**src/rtl/rx_pkg.sv**
```systemverilog
// Shared receiver-path definitions: the mixer stream beat and the sizing helper
// used by the I/Q consumers.
package rx_pkg;

  localparam int RX_DW = 16;

  // One beat of the mixer's interleaved I/Q stream; last marks the Q word.
  typedef struct packed {
    logic signed [RX_DW-1:0] data;
    logic                    valid;
    logic                    last;
  } rx_beat_t;

  // Counter width for n states, never narrower than one bit.
  function automatic int clog2_min1(input int n);
    return (n < 2) ? 1 : $clog2(n);
  endfunction

endpackage

```
**src/rtl/iq_integrate_dump_if.sv**
```systemverilog
// Input stream plus integrated I/Q output of the integrate-and-dump stage.
// slave is the block side, master is the driving/consuming environment.
interface iq_integrate_dump_if #(
  parameter int DW    = 16,
  parameter int DECIM = 64
);
  localparam int OW = DW + $clog2(DECIM);

  logic signed [DW-1:0] data_i;
  logic                 valid_i;
  logic                 last_i;
  logic                 ready_o;
  logic signed [OW-1:0] i_o;
  logic signed [OW-1:0] q_o;
  logic                 valid_o;
  logic                 ready_i;
  logic                 sync_err_o;

  modport slave (
    input  data_i, valid_i, last_i, ready_i,
    output ready_o, i_o, q_o, valid_o, sync_err_o
  );

  modport master (
    output data_i, valid_i, last_i, ready_i,
    input  ready_o, i_o, q_o, valid_o, sync_err_o
  );
endinterface

```
**src/rtl/iq_integrate_dump.sv**
```systemverilog
// Pairs interleaved I/Q words, recovers from missing or extra last markers and
// sums DECIM pairs into one full-precision I/Q result on a valid/ready output.
module iq_integrate_dump
  import rx_pkg::*;
#(
  parameter int DW    = 16,
  parameter int DECIM = 64
) (
  input logic                clk,
  input logic                rst,
  iq_integrate_dump_if.slave bus
);

  localparam int OW = DW + $clog2(DECIM);
  localparam int CW = clog2_min1(DECIM);
  localparam logic [CW-1:0] LAST_CNT = CW'(DECIM - 1);

  typedef enum logic {
    WAIT_I = 1'b0,
    WAIT_Q = 1'b1
  } state_t;

  state_t               state, state_nxt;
  logic signed [DW-1:0] i_hold;
  logic signed [OW-1:0] acc_i, acc_q;
  logic signed [OW-1:0] i_r, q_r;
  logic [CW-1:0]        pair_cnt;
  logic                 valid_r, sync_err_r;
  logic                 ready, accept, load_i, pair_done, dump, frame_err;

  // NOTE: sequential state uses non-blocking assignments so every register
  // samples pre-edge values regardless of process evaluation order.
  always_ff @(posedge clk or posedge rst) begin
    if (rst) state <= WAIT_I;
    else     state <= state_nxt;
  end

  always_comb begin
    // NOTE: default assignment first, so no path leaves state_nxt unassigned
    // and no latch is inferred.
    state_nxt = state;
    if (accept) begin
      unique case (state)
        WAIT_I:  if (!bus.last_i) state_nxt = WAIT_Q;
        WAIT_Q:  if (bus.last_i)  state_nxt = WAIT_I;
        default: state_nxt = WAIT_I;
      endcase
    end
  end

  // Stall only when this pair would dump while the output slot is still full;
  // depends on registered state alone, never on ready_i.
  always_comb begin
    ready     = !(state == WAIT_Q && pair_cnt == LAST_CNT && valid_r);
    accept    = bus.valid_i && ready;
    load_i    = accept && !bus.last_i;
    pair_done = accept && bus.last_i && (state == WAIT_Q);
    dump      = pair_done && (pair_cnt == LAST_CNT);
    frame_err = accept && ((state == WAIT_I && bus.last_i) ||
                           (state == WAIT_Q && !bus.last_i));
  end

  // A second I without its Q simply replaces the held word.
  always_ff @(posedge clk or posedge rst) begin
    if (rst)         i_hold <= '0;
    else if (load_i) i_hold <= bus.data_i;
  end

  always_ff @(posedge clk or posedge rst) begin
    if (rst)            acc_i <= '0;
    else if (dump)      acc_i <= '0;
    else if (pair_done) acc_i <= acc_i + OW'(i_hold);
  end

  always_ff @(posedge clk or posedge rst) begin
    if (rst)            acc_q <= '0;
    else if (dump)      acc_q <= '0;
    else if (pair_done) acc_q <= acc_q + OW'(bus.data_i);
  end

  always_ff @(posedge clk or posedge rst) begin
    if (rst)            pair_cnt <= '0;
    else if (dump)      pair_cnt <= '0;
    else if (pair_done) pair_cnt <= pair_cnt + CW'(1);
  end

  // A fresh dump wins over the handshake so back-to-back results are not lost.
  always_ff @(posedge clk or posedge rst) begin
    if (rst) begin
      i_r     <= '0;
      q_r     <= '0;
      valid_r <= 1'b0;
    end else if (dump) begin
      i_r     <= acc_i + OW'(i_hold);
      q_r     <= acc_q + OW'(bus.data_i);
      valid_r <= 1'b1;
    end else if (valid_r && bus.ready_i) begin
      valid_r <= 1'b0;
    end
  end

  always_ff @(posedge clk or posedge rst) begin
    if (rst) sync_err_r <= 1'b0;
    else     sync_err_r <= frame_err;
  end

  assign bus.ready_o    = ready;
  assign bus.i_o        = i_r;
  assign bus.q_o        = q_r;
  assign bus.valid_o    = valid_r;
  assign bus.sync_err_o = sync_err_r;

endmodule

```
**src/flat_wrapper.sv**
```systemverilog
// flat-port wrapper written by rule: the top's interface ports become plain ports
module iq_integrate_dump_flat import rx_pkg::*;
#(
  parameter int DW    = 16,
  parameter int DECIM = 64
)
  (clk, rst, bus_data_i, bus_valid_i, bus_last_i, bus_ready_i, bus_ready_o, bus_i_o, bus_q_o, bus_valid_o, bus_sync_err_o);
  iq_integrate_dump_if #(.DW(DW), .DECIM(DECIM)) bus_i ();
  input logic clk;
  input logic rst;
  input wire logic [$bits(bus_i.data_i)-1:0] bus_data_i;
  input wire logic [$bits(bus_i.valid_i)-1:0] bus_valid_i;
  input wire logic [$bits(bus_i.last_i)-1:0] bus_last_i;
  input wire logic [$bits(bus_i.ready_i)-1:0] bus_ready_i;
  output wire logic [$bits(bus_i.ready_o)-1:0] bus_ready_o;
  output wire logic [$bits(bus_i.i_o)-1:0] bus_i_o;
  output wire logic [$bits(bus_i.q_o)-1:0] bus_q_o;
  output wire logic [$bits(bus_i.valid_o)-1:0] bus_valid_o;
  output wire logic [$bits(bus_i.sync_err_o)-1:0] bus_sync_err_o;
  assign bus_i.data_i = bus_data_i;
  assign bus_i.valid_i = bus_valid_i;
  assign bus_i.last_i = bus_last_i;
  assign bus_i.ready_i = bus_ready_i;
  assign bus_ready_o = bus_i.ready_o;
  assign bus_i_o = bus_i.i_o;
  assign bus_q_o = bus_i.q_o;
  assign bus_valid_o = bus_i.valid_o;
  assign bus_sync_err_o = bus_i.sync_err_o;
  iq_integrate_dump #(.DW(DW), .DECIM(DECIM)) u_core (.clk(clk), .rst(rst), .bus(bus_i));
endmodule
```
**config.mk**
```make
export PLATFORM = ihp-sg13g2
export DESIGN_NAME = iq_integrate_dump_flat
export DESIGN_NICKNAME = d
export VERILOG_FILES = /design/src/rtl/rx_pkg.sv /design/src/rtl/iq_integrate_dump_if.sv /design/src/rtl/iq_integrate_dump.sv /design/src/flat_wrapper.sv
export SDC_FILE = /design/constraint.sdc
export NUM_CORES = 1
export LEC_CHECK = 0
export ABC_CLOCK_PERIOD_IN_PS = 3900
export BUFFER_PORTS_ARGS = -buffer_cell sg13g2_buf_4
export CELL_PAD_IN_SITES_DETAIL_PLACEMENT = 1
export CELL_PAD_IN_SITES_GLOBAL_PLACEMENT = 1
export CORE_ASPECT_RATIO = 0.8
export CORE_MARGIN = 25
export CORE_UTILIZATION = 37
export DETAILED_ROUTE_END_ITERATION = 7
export PLACE_DENSITY = 0.75
export RECOVER_POWER = 50
export SETUP_SLACK_MARGIN = 0.3
export SLEW_MARGIN = 20
export SYNTH_ARGS = -nofsm -noshare
export SYNTH_HDL_FRONTEND = slang
export SYNTH_SLANG_ARGS = --single-unit
```
**constraint.sdc**
```tcl
create_clock -name clk -period 3.9 [get_ports clk]
set_clock_uncertainty 0.15 [all_clocks]
set_input_delay 0.78 -clock clk [delete_from_list [all_inputs] [get_ports clk]]
set_output_delay 0.78 -clock clk [all_outputs]
set_load 0.03 [all_outputs]
```
* Word level (Yosys, flattened, before mapping)
Index checks and enable logic that the tools add are counted.
W data, S select, Z words.
** Operators by class
- Mux-type cells :: 9
- Eq/ne operators :: 1
- Bitwise gates (word level) :: 1
- Reductions and logical operators :: 16
- Add/sub/neg operators :: 3
** Operator list (number)
- $mux W22 :: 4
- $add A22 B16 Y22 :: 2
- $mux W6 :: 2
- $logic_and A1 B1 Y1 :: 11
- $add A6 B1 Y6 const B :: 1
- $eq A6 B6 Y1 const B :: 1
- $reduce_bool A2 Y1 :: 2
- $mux W1 :: 3
- $logic_not A1 Y1 :: 2
- $logic_or A1 B1 Y1 :: 1
- $not A1 Y1 :: 1
** Word-level totals
- Flip-flop bits (word level) :: 113
- Logic and storage cells :: 39
- Input bits :: 21

* Longest topological paths before layout
Gate-level depths: netlist of the first run.
- Depth in word-level cells :: 9
- Gate-level depth with buffers :: 13

* Worst setup path after synthesis of the first run
Ideal clock, no wire load.
- Kind :: input to register
- From :: input port bus_data_i[1]
- To :: register u_core.acc_q[19]
- Data required time :: 3.631 ns
- Stages :: 11
- Library setup time :: 0.119 ns
- Path slack :: 1.477 ns
- Buffers on the path :: 1
- Data arrival time :: 2.154 ns
- Path through :: or2_1 -> a221oi_1 -> o21ai_1 -> a21o_1 -> a21oi_1 -> a21o_1 -> buf_2 -> and3_1 -> a22oi_1 -> a21o_1 -> a21o_1
** Between the ends
- Word-level cells in the longest chain between the ends :: 3
** Ends and longest elaborated chain
- from (decl) :: RTL line flat_wrapper.sv:11 : input wire logic [$bits(bus_i.data_i)-1:0] bus_data_i;
- $add A22 B16 Y22 :: RTL line iq_integrate_dump.sv:78 : else if (pair_done) acc_q <= acc_q + OW'(bus.data_i);
- $mux W22 :: RTL line iq_integrate_dump.sv:78
- $mux W22 :: RTL line iq_integrate_dump.sv:77 : else if (dump) acc_q <= '0;
- to (signal assigned) :: RTL line iq_integrate_dump.sv:78
- to (decl) :: RTL line iq_integrate_dump.sv:25 : logic signed [OW-1:0] acc_i, acc_q;
No other way between the ends. The select of a mux whose other input is x is not followed.
A chain may end at the register's enable or synchronous reset.

* Final worst setup path of the first run
- From :: register u_core.i_hold[0]
- To :: register u_core.acc_i[15]
** Between the ends
- Word-level cells in the longest chain between the ends :: 3
** Ends and longest elaborated chain
- from (decl) :: RTL line iq_integrate_dump.sv:24 : logic signed [DW-1:0] i_hold;
- from (signal assigned) :: RTL line iq_integrate_dump.sv:66 : else if (load_i) i_hold <= bus.data_i;
- $add A22 B16 Y22 :: RTL line iq_integrate_dump.sv:72 : else if (pair_done) acc_i <= acc_i + OW'(i_hold);
- $mux W22 :: RTL line iq_integrate_dump.sv:72
- $mux W22 :: RTL line iq_integrate_dump.sv:71 : else if (dump) acc_i <= '0;
- to (signal assigned) :: RTL line iq_integrate_dump.sv:72
- to (decl) :: RTL line iq_integrate_dump.sv:25
No other way between the ends. The select of a mux whose other input is x is not followed.

==> results.txt, run 1 <==
- Outcome: complete, but fails checks
- Failing checks: max-fanout violations
* Sequential fraction of the synthesis area: 0.4619
- Dividing the final minimum period by the clock period gives 0.7794.
- Once placement completed, the tool counted placed cells totaling 807.
- Final number of max-transition violations: 0
* Synth top area cells: sg13g2_dfrbpq_1, sg13g2_o21ai_1, sg13g2_nand2_1, sg13g2_a21o_1, sg13g2_xnor2_1
- Based on the critical path, the design can be clocked at up to 329.0 MHz.
- Die Width: 251.2 µm
- The die covers 53000 µm².
- After the first detailed-routing iteration, the DRC count stood at 225.
- Share of final-layout standard cells stronger than drive strength 1: 0.08840
- Synthesis inferred 113 register bits.
* Cell at the slowest stage of the critical path: sg13g2_a221oi_1
- Among all cell types in the netlist, the one instantiated most often is sg13g2_dfrbpq_1.
- Total via count after detailed routing: 5425
* Yosys top cell area share: 0.4619
- Number of antenna violations at the first check in global routing: 0
- The core region is 31850 µm².
* Pins over their fanout limit: 1
- The net count of the finished layout is 879.
* Final number of hold-violating endpoints: 0
- Library cell used as clock root buffer: sg13g2_buf_8
* Clock edge transition at the registers on the reported setup and hold paths: 0.02 ns
- Number of buffers added for setup after CTS: 0
- DPL Wire Length: 19.33 mm
- Timing analysis after detailed placement gives a worst setup slack of 0.7910 ns.
- The critical path in this run is classified as register to register.
- The worst path needs 3.040 ns of the cycle, external delays included.
* Maximum number of pins on one net before global-route repair: 17
* Worst slew slack as a fraction of its limit: 0.7106
- Leakage power: 1.122 µW
* Port-buffer cells: 67
* Req. time, crit path: 4.00 ns
- STA classifies the critical path endpoint as a register.
* Core Util, Final: 0.4424
- Synth Instances: 755
* Pwr per Cell Area: 347.4 nW/µm²
* Critical Path AT: 3.14 ns
- Resized cells post-CTS: 0
* Routability cong.: 0.4815
- At the pin with the least slew margin, the transition time is 0.7256 ns.
- Setup TNS: 0 ns
- Deepest level of the CTS H-tree: 5
- Wirelength per Cell: 29.01 µm
- Number of I/O pins: 68
- Cell types with the highest counts after synthesis: sg13g2_dfrbpq_1, sg13g2_nand2_1, sg13g2_o21ai_1, sg13g2_buf_1, sg13g2_a21o_1
* CP Max Fanout: 7
- Final setup violating endpoints: 0
- After detailed routing, the number of remaining DRC violations is 0.
- Routed wire length: 25.27 mm
- Netlist cell types: 30
- Summing every instance area after synthesis gives 11990 µm².
* Detail-routed via count per cell: 6.228
- The worst path meets setup with 0.8605 ns of slack.
- Final antenna diode count: 0
- For this run, the total global-route usage over all layers was measured as 0.06423.
- List of cells traversed by the critical path: a22oi_1, o21ai_1, a21oi_2, a221oi_1, a21oi_2, a21o_1, a221oi_1, xnor2_1, a21o_1, a21o_1
* Post-synthesis average cell area: 15.88 µm²
- By instance count, the cell type seen most on the critical path is sg13g2_a21o_1.
* Number of nets with antenna violations after detailed routing: 0
* Initial core utilization: 0.3763
- Before antenna repair, the detailed router went through 4 iterations.
* Clock sink count: 113
* Worst-case clock buffer depth: 3
- The first global-routing pass estimated 40.06 mm of wire.
- Family with the most delay on the worst path: compound AO/OA/AOI/OAI gates
- Critical path buffer and inverter count: 0
* Cell Rows: 42
- Layout Area Growth over Synthesis: 17.56%
- The die is 211.0 µm tall.
- Syn nets: 776
- Setup repair after global routing left no endpoint under its margin.
- The finished layout holds 871 standard cells, fillers aside.
- Vias in the first global route: 5974
* Grt ovf: 0
- Cell type with the highest aggregate area in the netlist: sg13g2_dfrbpq_1
- Hold bufs inserted after CTS: 0
* Latest clock arrival within the worst-skew pair: 0.37 ns
* Yosys warnings: 1
- Largest stage delay, worst path: 0.59 ns
- Maximum vdd drop: 0.007507 V
* Tap cell count: 0
* Worst hold path type: register to register
* Count of maximum capacitance violations: 0
- For this run, the leading register cell type out of synthesis is sg13g2_dfrbpq_1.
- Number of clock buffers inserted by TritonCTS: 49
- STA classifies the critical path startpoint as a register.
- TritonCTS built the clock tree.
-- worst register-to-register path, delay by kind of cell (launching register included) --
family / cells / stage delay [ns]
flip-flops: 1 / 0.23
XOR/XNOR: 1 / 0.32
AO/OA/AOI/OAI: 9 / 2.22
-- final cells by class --
type                            count  area [µm²]
Timing Repair Buffer              121        1052
Multi-Input combinational cell    553        5808
Clock inverter                     15       81.65
Clock buffer                       49        1504
Inverter                           20       108.9
Fill cell                        2192       17760
Sequential cell                   113        5536
-- cell families (layout without fill, tap and decap cells) --
logic type | count (synthesis) | count (layout) | synth area share
buffers and inverters | 89 | 205 | 0.05359
XOR/XNOR | 80 | 80 | 0.09689
AND/OR/NAND/NOR | 250 | 250 | 0.1736
flip-flops | 113 | 113 | 0.4619
multiplexers | 29 | 29 | 0.04436
AO/OA/AOI/OAI | 194 | 194 | 0.1697
-- path summary, 6_finish.rpt --
check	startpoint	endpoint	slack, ns	depth (start not counted)
min in group asynchronous	rst	u_core.acc_i[21]	0.72	2
min	u_core.bus.q_o[8]	u_core.bus.q_o[8]	0.13	2
max	u_core.i_hold[0]	u_core.acc_i[15]	0.86	10
min reg2reg	u_core.bus.q_o[8]	u_core.bus.q_o[8]	0.13	2
max in group asynchronous	rst	u_core.i_hold[11]	2.10	5
max reg2reg	u_core.i_hold[0]	u_core.acc_i[15]	0.86	10
-- stage by stage --
step / power (µW) / hold WS (ns) / area (µm²)
global placement: 3146 / 0.1193 / 12820
CTS: 4912 / 0.1354 / 14400
detailed placement: 3184 / 0.1291 / 12820
global route: 5124 / 0.1458 / 14090
floorplan: 2958 / 0.1106 / 11990
finish: 4895 / 0.1266 / 14090
-- power breakdown --
part	internal (µW)	switching [µW]
sequential	1880	213
clock	1220	484
combinational	504	593
-- sequential cells by signal (all words and copies together) (netlist names) --
register / count
u_core.i_hold: 16
u_core.acc_q: 22
u_core.bus.i_o: 22
u_core.bus.sync_err_o: 1
u_core.bus.q_o: 22
u_core.bus.valid_o: 1
u_core.pair_cnt: 6
u_core.state: 1
u_core.acc_i: 22
-- layer usage --
layer,GRT usage,vias up,wire length (µm)
Metal4,0,0,181
Metal3,0.1114,40,11760
Metal2,0.1487,2518,13330
Metal5,0,-,0
Metal1,-,2867,-
-- placed cells by master, fill, tap and decap left out --
cell,n
sg13g2_nor4_1,3
sg13g2_o21ai_1,90
sg13g2_a21oi_2,2
sg13g2_mux2_2,3
sg13g2_xor2_1,34
sg13g2_or3_1,4
sg13g2_or2_1,10
sg13g2_buf_1,97
sg13g2_nand2b_1,9
sg13g2_nor2_1,47
sg13g2_mux2_1,26
sg13g2_and3_1,6
sg13g2_inv_1,35
sg13g2_a22oi_1,16
sg13g2_nand2_1,95
sg13g2_buf_16,16
sg13g2_dfrbpq_1,113
sg13g2_nand3_1,13
sg13g2_dlygate4sd2_1,1
sg13g2_a21oi_1,25
sg13g2_nor2b_1,11
sg13g2_nand4_1,7
sg13g2_xnor2_1,46
sg13g2_a21o_1,54
sg13g2_nor3_1,30
sg13g2_buf_4,23
sg13g2_nand3b_1,3
sg13g2_buf_8,33
sg13g2_a221oi_1,7
sg13g2_and4_1,1
sg13g2_and2_1,11
No activity file was read; power rests on OpenSTA's default activity.
==> run 2, diff against run 1 <==
--- a/config.mk
+++ b/config.mk
@@ -5,7 +5,7 @@
 export SDC_FILE = /design/constraint.sdc
 export NUM_CORES = 1
 export LEC_CHECK = 0
-export ABC_CLOCK_PERIOD_IN_PS = 3900
+export ABC_CLOCK_PERIOD_IN_PS = 2600
 export BUFFER_PORTS_ARGS = -buffer_cell sg13g2_buf_4
 export CELL_PAD_IN_SITES_DETAIL_PLACEMENT = 1
 export CELL_PAD_IN_SITES_GLOBAL_PLACEMENT = 1
@@ -13,7 +13,7 @@
 export CORE_MARGIN = 25
 export CORE_UTILIZATION = 37
 export DETAILED_ROUTE_END_ITERATION = 7
-export PLACE_DENSITY = 0.75
+export PLACE_DENSITY = 0.77
 export RECOVER_POWER = 50
 export SETUP_SLACK_MARGIN = 0.3
 export SLEW_MARGIN = 20
==> constraint.sdc (replaced) <==
create_clock -name clk -period 2.6 [get_ports clk]
set_clock_uncertainty 0.15 [all_clocks]
set_input_delay 0.52 -clock clk [delete_from_list [all_inputs] [get_ports clk]]
set_output_delay 0.52 -clock clk [all_outputs]
set_load 0.03 [all_outputs]
==> results.txt, run 2 (synthesized netlist as in run 1, its figures left out) <==
* Failing checks: max-fanout violations
- Routability cong.: 0.4951 (+2.8%)
* Count of maximum capacitance violations: 0 (unchanged)
- The highest fanout seen on the critical path was 7 (unchanged).
* Class of the most critical setup path: register to register
* Post-Place Cell Area: 12970 µm² (+1.2%)
* Die extent in y: 211.0 µm (unchanged)
- The highest achievable clock rate came to 462.5 MHz (+41%).
* Drt drc: 0 (unchanged)
* Critical Path Stages: 12 (+2)
* Clock edge transition at the registers on the reported setup and hold paths: 0.02 ns (about the same)
* Worst slack on hold paths: 0.1301 ns (+0.003419 ns)
* Number of antenna violations at the first check in global routing: 0 (unchanged)
- The total power draw is 7409 µW (+51%).
- The number of nets in the layout was 898 (+2.2%).
- Worst hold path type: register to register
* Setup ws final: 0.4378 ns (-0.4226 ns)
- The pin count of the biggest net entering global routing is 17 (unchanged).
- The most critical setup path has its startpoint at u_core.i_hold[0].
- Filler Cells Inserted: 2177 (-0.68%)
- GRT Overall Usage: 0.06464 (+0.0004154)
* Worst Setup End Kind: register
* Die outline area: 53000 µm² (unchanged)
- CTS tree: done
* Cell area after layout: 14450 µm² (+2.5%)
* Total via count after detailed routing: 5507 (+1.5%)
* Critical path buffer and inverter count: 2 (+2)
- Net Switching: 1972 µW (+53%)
- The cell-internal power came to 5435 µW (+51%).
- The run finished, with violations left.
- Grt ovf: 0 (unchanged)
- Core region area: 31850 µm² (unchanged)
* Final number of max-transition violations: 0 (unchanged)
- The leakage power total is 1.104 µW (-1.6%).
- Setup TNS: 0 ns (unchanged)
* Number of nets with antenna violations after detailed routing: 0 (unchanged)
- The width of the chip was 251.2 µm (unchanged).
* Critical path capture point: u_core.acc_i[21]
- Deepest level of the CTS H-tree: 5 (unchanged)
- List of cells traversed by the critical path: a22oi_1, o21ai_1, buf_2, nand2_1, a221oi_1, a21oi_2, a21o_1, a221oi_1, buf_2, mux2_2, a21o_1, a21o_1
* Family with the most delay on the worst path: compound AO/OA/AOI/OAI gates
- The well tap count is 0 (unchanged).
- Worst-case clock buffer depth: 3 (unchanged)
- Relative to the synthesized area, the layout overhead comes to 20.54%.
* Final worst-path cycle share: 0.8316 (+0.05224)
- Initial detailed-routing violation count: 269 (+20%)
* Unrepaired setup endpoints after global routing: false
- The half-perimeter wire length after detailed placement came to 19.36 mm (+0.15%).
- The clock insertion delay at the later pin of the skew report was 0.38 ns (about the same).
- Worst slew slack as a fraction of its limit: 0.8690 (+0.1584)
* Wirelength per Cell: 29.04 µm (about the same)
- Port-buffer cells: 67 (unchanged)
- Most numerous cell on the critical path: sg13g2_a21o_1
- Share of final-layout standard cells stronger than drive strength 1: 0.1270 (+0.03856)
- Number of I/O pins: 68 (unchanged)
* Pre-CTS setup slack: 0.1321 ns (-0.6589 ns)
* Share of power burned in combinational logic: 0.230 (+0.006)
* Clock power frac: 0.348 (about the same)
- Initial core utilization: 0.3763 (unchanged)
- Category of the worst setup path launch point: register
* Final number of hold-violating endpoints: 0 (unchanged)
- The number of max-fanout violations in the final report came to 1 (unchanged).
- The number of iterations in the first detailed-routing pass is 4 (unchanged).
- Part of the power in registers: 0.422 (-0.005)
- Clock sink count: 113 (unchanged)
* Post-layout min period: 2.162 ns (-0.8774 ns)
- The number of hold buffers added after cts is 0 (unchanged).
- Maximum vdd drop: 0.008445 V (+12%)
* Library cell used as clock root buffer: sg13g2_buf_8
- Leaving out fill and tap cells, the most frequent cells in the layout are sg13g2_dfrbpq_1, sg13g2_nand2_1, sg13g2_o21ai_1, sg13g2_buf_1, sg13g2_a21o_1.
- Wire length of the first global-routing pass: 39.70 mm (-0.90%)
* Worst reg2reg endpoint: u_core.acc_i[21]
* Reg2reg start: u_core.i_hold[0]
- Detail-routed via count per cell: 6.188 (-0.66%)
* Final setup violating endpoints: 0 (unchanged)
- The number of clock buffers inserted by TritonCTS came to 49 (unchanged).
- The worst reg-to-reg setup slack is 0.44 ns (-0.42 ns).
- The number of cell rows is 42 (unchanged).
* Cell at the slowest stage of the critical path: sg13g2_dfrbpq_1
- Number of cell instances on the worst register-to-register path: 12 (+2)
- The arrival time at the worst endpoint was 2.26 ns (-0.88 ns).
- The via count of the first global-routing pass came to 5871 (-1.7%).
- The pin slew with the least headroom to its limit was 0.3286 ns (-0.3970 ns).
- Req. time, crit path: 2.70 ns (-1.30 ns)
* Routed wire length: 25.84 mm (+2.3%)
- Switching share of power: 0.2662 (+0.002888)
* Largest stage delay, worst path: 0.24 ns (-0.35 ns)
* Pwr per Cell Area: 512.8 nW/µm² (+48%)
* Most common cell after layout, fill and taps aside: sg13g2_dfrbpq_1
* Final antenna diode count: 0 (unchanged)
==> run 2: changes by cell type in the layout (fill, tap and decap cells not counted), sizes merged <==
| cell | previous run | this run |
|---|---|---|
| buf | 169 | 188 |
==> run 2: timing repair <==
item	in CTS	in global routing
gates resized for setup	0	5
endpoints found under the setup margin	0	37
setup buffers	0	5
==> run 2: worst reg2reg max path: stages, from the launching register on <==
cell and delay (ns):
sg13g2_dfrbpq_1 0.24, sg13g2_a22oi_1 0.12, sg13g2_o21ai_1 0.12, sg13g2_buf_2 0.12, sg13g2_nand2_1 0.07, sg13g2_a221oi_1 0.20, sg13g2_a21oi_2 0.13, sg13g2_a21o_1 0.13
sg13g2_a221oi_1 0.14, sg13g2_buf_2 0.17, sg13g2_mux2_2 0.22, sg13g2_a21o_1 0.12, sg13g2_a21o_1 0.11
==> run 2: how the worst min path moves through the flow <==
| stage | depth (start not counted) | start | end | slack (ns) |
|---|---|---|---|---|
| floorplan | 1 | u_core.pair_cnt[3] | u_core.pair_cnt[3] | 0.11 |
| global placement | 2 | u_core.bus.q_o[15] | u_core.bus.q_o[15] | 0.12 |
| detailed placement | 2 | u_core.bus.i_o[8] | u_core.bus.i_o[8] | 0.13 |
| CTS | 2 | bus_ready_i | u_core.bus.valid_o | 0.12 |
| global route | 2 | bus_ready_i | u_core.bus.valid_o | 0.12 |
| finish | 2 | u_core.bus.q_o[4] | u_core.bus.q_o[4] | 0.13 |
==> run 2: area by class of cell <==
cell class	instances	area [µm²]	area share
clock buffers	49	1504	0.1041
inverters	20	108.9	0.007535
clock inverters	15	81.65	0.005651
flip-flops and latches	113	5536	0.3831
multi-input cells	553	5824	0.4031
repair buffers	140	1393	0.09645
==> run 2: power groups by stage <==
stage          registers [µW]  clock network [µW]  logic (µW)
2_1_floorplan            2950                   0        1480
3_3_place_gp             3120                   0        1620
3_5_place_dp             3140                   0        1660
4_1_cts                  3130                2590        1690
5_1_grt                  3170                2700        1890
6_report                 3130                2580        1700
==> run 2: layer usage <==
layer / wire [µm] / GRT usage / up-vias
Metal2: 13410 / 0.1506 / 2551
Metal4: 300 / 0 / 2
Metal5: 32 / 0 / -
Metal1: - / - / 2907
Metal3: 12100 / 0.1114 / 47
==> run 2: stage by stage <==
step           std cells    util
6_report             890  0.4536
5_1_grt              890  0.4536
4_1_cts              885  0.4571
3_5_place_dp         821  0.4073
3_3_place_gp         821  0.4073
2_1_floorplan        755       -
==> run 3, diff against run 2 <==
--- a/config.mk
+++ b/config.mk
@@ -5,7 +5,8 @@
 export SDC_FILE = /design/constraint.sdc
 export NUM_CORES = 1
 export LEC_CHECK = 0
-export ABC_CLOCK_PERIOD_IN_PS = 2600
+export ABC_AREA = 1
+export ABC_CLOCK_PERIOD_IN_PS = 1800
 export BUFFER_PORTS_ARGS = -buffer_cell sg13g2_buf_4
 export CELL_PAD_IN_SITES_DETAIL_PLACEMENT = 1
 export CELL_PAD_IN_SITES_GLOBAL_PLACEMENT = 1
@@ -13,7 +14,7 @@
 export CORE_MARGIN = 25
 export CORE_UTILIZATION = 37
 export DETAILED_ROUTE_END_ITERATION = 7
-export PLACE_DENSITY = 0.77
+export PLACE_DENSITY = 0.78
 export RECOVER_POWER = 50
 export SETUP_SLACK_MARGIN = 0.3
 export SLEW_MARGIN = 20
==> constraint.sdc (replaced) <==
create_clock -name clk -period 1.8 [get_ports clk]
set_clock_uncertainty 0.15 [all_clocks]
set_input_delay 0.36 -clock clk [delete_from_list [all_inputs] [get_ports clk]]
set_output_delay 0.36 -clock clk [all_outputs]
set_load 0.03 [all_outputs]
==> results.txt, run 3 <==
- Count of maximum capacitance violations: 0 (unchanged)
- CP Max Fanout: 3 (-4)
- Most common cell after layout, fill and taps aside: sg13g2_buf_1
- Die outline area: 49610 µm² (-6.4%)
* Hold wc startpoint: bus_data_i[14]
- Total Nets Final: 1135 (+26%)
* Deepest level of the CTS H-tree: 5 (unchanged)
- The run finished, with violations left.
* Max Clk Rate: 383.2 MHz (-17%)
* Post-layout min period: 2.609 ns (+0.4472 ns)
* Die extent in y: 204.3 µm (-3.2%)
- The routed length per placed instance is 36.44 µm (+25%).
- The share of layout cells above drive strength 1 came to 0.3254 (+0.1984).
* Start point of the critical path: u_core.i_hold[1]
- The total of warnings raised by yosys is 1 (unchanged).
* Setup TNS: -36.32 ns (-36.32 ns)
* Number of nets with antenna violations after detailed routing: 0 (unchanged)
- The final-layout fill cell count came to 1940 (-11%).
- Sequential fraction of the synthesis area: 0.5029 (+0.04101)
* Cell type with the highest aggregate area in the netlist: sg13g2_dfrbpq_1
- The max-slew violation total from the final report is 0 (unchanged).
* Post-synthesis average cell area: 15.55 µm² (-2.1%)
- Category of the worst setup path launch point: register
- The well tap count was 0 (unchanged).
- The number of flip-flops and latches in the synthesized netlist came to 113 (unchanged).
* Initial core utilization: 0.3792 (+0.002906)
- Maximum number of pins on one net before global-route repair: 17 (unchanged)
- Total via count after detailed routing: 7134 (+30%)
- Yosys top cell area share: 0.5029 (+0.04101)
- The global-route Metal2 utilization came to 0.2518 (+0.1012).
- Among all cell types in the netlist, the one instantiated most often is sg13g2_nand2_1.
- The via count of the first global-routing pass came to 6833 (+16%).
- The number of non-filler instances in the completed layout was 1128 (+27%).
- Hold path cells: 3 (+1)
- Pwr per Cell Area: 773.6 nW/µm² (+51%)
- Relative to the synthesized area, the layout overhead comes to 54.00%.
- The overflow left after global routing is 0 (unchanged).
* Actual slew at the worst max-slew pin: 0.2913 ns (-0.03721 ns)
- The gate count after technology mapping is 708 (-6.2%).
* Final antenna diode count: 0 (unchanged)
- Clock edge transition at the registers on the reported setup and hold paths: 0.03 ns (about the same)
- The ratio of routed vias to standard cells is 6.324 (+2.2%).
* Highest-utilization routing layer at the global route stage: Metal2
* Failing checks: max-fanout violations, negative setup slack
- The final number of setup-violating endpoints is 68 (+68).
- Worst-case clock buffer depth: 3 (unchanged)
* Post-Syn Area: 11010 µm² (-8.2%)
* GRT Overall Usage: 0.09279 (+0.02815)
- The core box area is 29030 µm² (-8.9%).
- The depth of the most critical reg-to-reg path came to 21 (+9).
- Number of clock buffers inserted by TritonCTS: 49 (unchanged)
- Worst slew slack as a fraction of its limit: 0.8838 (+0.01484)
- Commonest cells after routing, fill and taps aside: sg13g2_buf_1, sg13g2_dfrbpq_1, sg13g2_nand2_2, sg13g2_nand2_1, sg13g2_inv_1
- Maximum vdd drop: 0.01220 V (+44%)
- Latest clock arrival within the worst-skew pair: 0.38 ns (about the same)
- The detailed-route DRC error count came to 0 (unchanged).
* Port-buffer cells: 67 (unchanged)
- The clock sink total is 113 (unchanged).
* Total iterations of the first detailed-routing run: 4 (unchanged)
* Wire length of the first global-routing pass: 52.06 mm (+31%)
- The min-delay analysis places its worst path in the category primary input to register.
- The total power draw came to 13110 µW (+77%).
- The first-iteration detailed-routing DRC count was 553 (+110%).
* Class of the most critical setup path: register to register
- Final worst-path cycle share: 1.450 (+0.6181)
- The number of max-fanout violations in the final report is 1 (unchanged).
- The share of the core filled with cells came to 0.5839 (+0.1304).
- Reg2reg start: u_core.i_hold[1]
- Setup repair after global routing could not meet its margin everywhere.
* Metal4 demand-to-capacity share in global routing: 0.007865 (+0.007865)
- Synth top area cells: sg13g2_dfrbpq_1, sg13g2_nand2_1, sg13g2_o21ai_1, sg13g2_nand2_2, sg13g2_mux2_1
- Leakage power: 0.7746 µW (-30%)
- The placer congestion estimate was 0.4805 (-2.9%).
* Final number of hold-violating endpoints: 0 (unchanged)
* Critical Path AT: 2.71 ns (+0.45 ns)
- TritonCTS built the clock tree.
- Req. time, crit path: 1.90 ns (-0.80 ns)
* Netlist cell types: 28 (-6.7%)
- Setup ws final: -0.8094 ns (-1.247 ns)
- After synthesis, the most frequently instantiated cells are sg13g2_nand2_1, sg13g2_dfrbpq_1, sg13g2_inv_1, sg13g2_o21ai_1, sg13g2_nor2_1.
- Die Width: 242.8 µm (-3.3%)
- The overall routed net length came to 41.10 mm (+59%).
* Dpl cells: 886 (+7.9%)
- DPL Wire Length: 18.44 mm (-4.7%)
* Cell Rows: 40 (-4.8%)
- Number of I/O pins: 68 (unchanged)
- The number of antenna violations at the first check in global routing was 0 (unchanged).
- The net count of the mapped netlist came to 729 (-6.1%).
- Library cell used as clock root buffer: sg13g2_buf_8
- Worst Setup End Kind: register
* Prevailing post-synth register cell: sg13g2_dfrbpq_1
* Metal3 global-route usage: 0.1257 (+0.01424)
## run 3: cell count changes after synthesis, sizes merged, moves of 9 or more
cell   previous run  this run
a21o             54         1
buf              69        22
a21oi            27        36
o21ai            90        66
nand3            13        28
xnor2            46        28
nor3             30         5
a22oi            16         0
nand2            95       185
inv              20        81
## run 3: worst paths after layout
kind,slack [ns],end
max,-0.81,u_core.bus.i_o[16]
min,0.02,u_core.i_hold[14]
max reg2reg,-0.81,u_core.bus.i_o[16]
min reg2reg,0.15,u_core.pair_cnt[4]
max in group asynchronous,0.52,u_core.acc_i[19]
min in group asynchronous,0.33,u_core.bus.q_o[1]
## run 3: stage by stage
stage	instance area, µm²	hold WS, ns	setup slack, ns
2_1_floorplan	11420	0.1103	-0.3268
3_3_place_gp	13000	0.1247	-0.5155
3_5_place_dp	13000	0.1262	-0.5726
4_1_cts	16080	0.01539	-0.3577
5_1_grt	16950	0.002274	-0.9490
6_report	16950	0.01880	-0.8094
## run 3: what timing repair did
action,in CTS,in global routing
pin swaps,39,46
gates cloned,0,0
resized for setup,82,99
setup endpoints to repair,96,114
endpoints found under the hold margin,1,0
setup buffers,131,45
hold buffers,1,0
## run 3: critical path, cell delays in order, from the launching register on
cell and delay, ns:
sg13g2_dfrbpq_2 0.19, sg13g2_xnor2_1 0.12, sg13g2_o21ai_1 0.23, sg13g2_nand2_1 0.13, sg13g2_nand2_2 0.06, sg13g2_buf_1 0.08
sg13g2_nand2_2 0.05, sg13g2_nand3_1 0.06, sg13g2_nand3_1 0.08, sg13g2_nand2b_1 0.07, sg13g2_nand3_1 0.11, sg13g2_nand2_2 0.06
sg13g2_nand2_2 0.07, sg13g2_nand3_1 0.07, sg13g2_nand3_1 0.13, sg13g2_nand2b_1 0.09, sg13g2_nand2b_1 0.09, sg13g2_a21oi_2 0.11
sg13g2_buf_1 0.13, sg13g2_xnor2_1 0.17, sg13g2_buf_1 0.11, sg13g2_mux2_1 0.09
## run 3: cells by family after synthesis
kind of cell	after synthesis	synth area share
and+or+nand+nor	305	0.2309
DFF	113	0.5029
AOI/OAI and AO/OA	103	0.08571
buffers and inverters	103	0.06148
xor gates and xnor gates	59	0.07780
muxes	25	0.04121
## run 3: final cells by class
cell class                      instances  area [µm²]  area share
Sequential cell                       113        5547      0.3272
Multi-Input combinational cell        492        5129      0.3026
Timing Repair Buffer                  377        4150      0.2448
Clock buffer                           50        1511     0.08916
Inverter                               81       533.4     0.03147
Clock inverter                         15       81.65    0.004816
## run 3: report_power, final
part	internal, µW	switching (µW)	total (µW)
Sequential	4190	404	4600
Clock	2660	1200	3870
Combinational	1930	2720	4650
## run 3: metal layers
metal	wire, µm	vias to the layer above
Metal4	3624	4
Metal3	14670	408
Metal2	22810	3561
Metal1	-	3161
Metal5	3	-
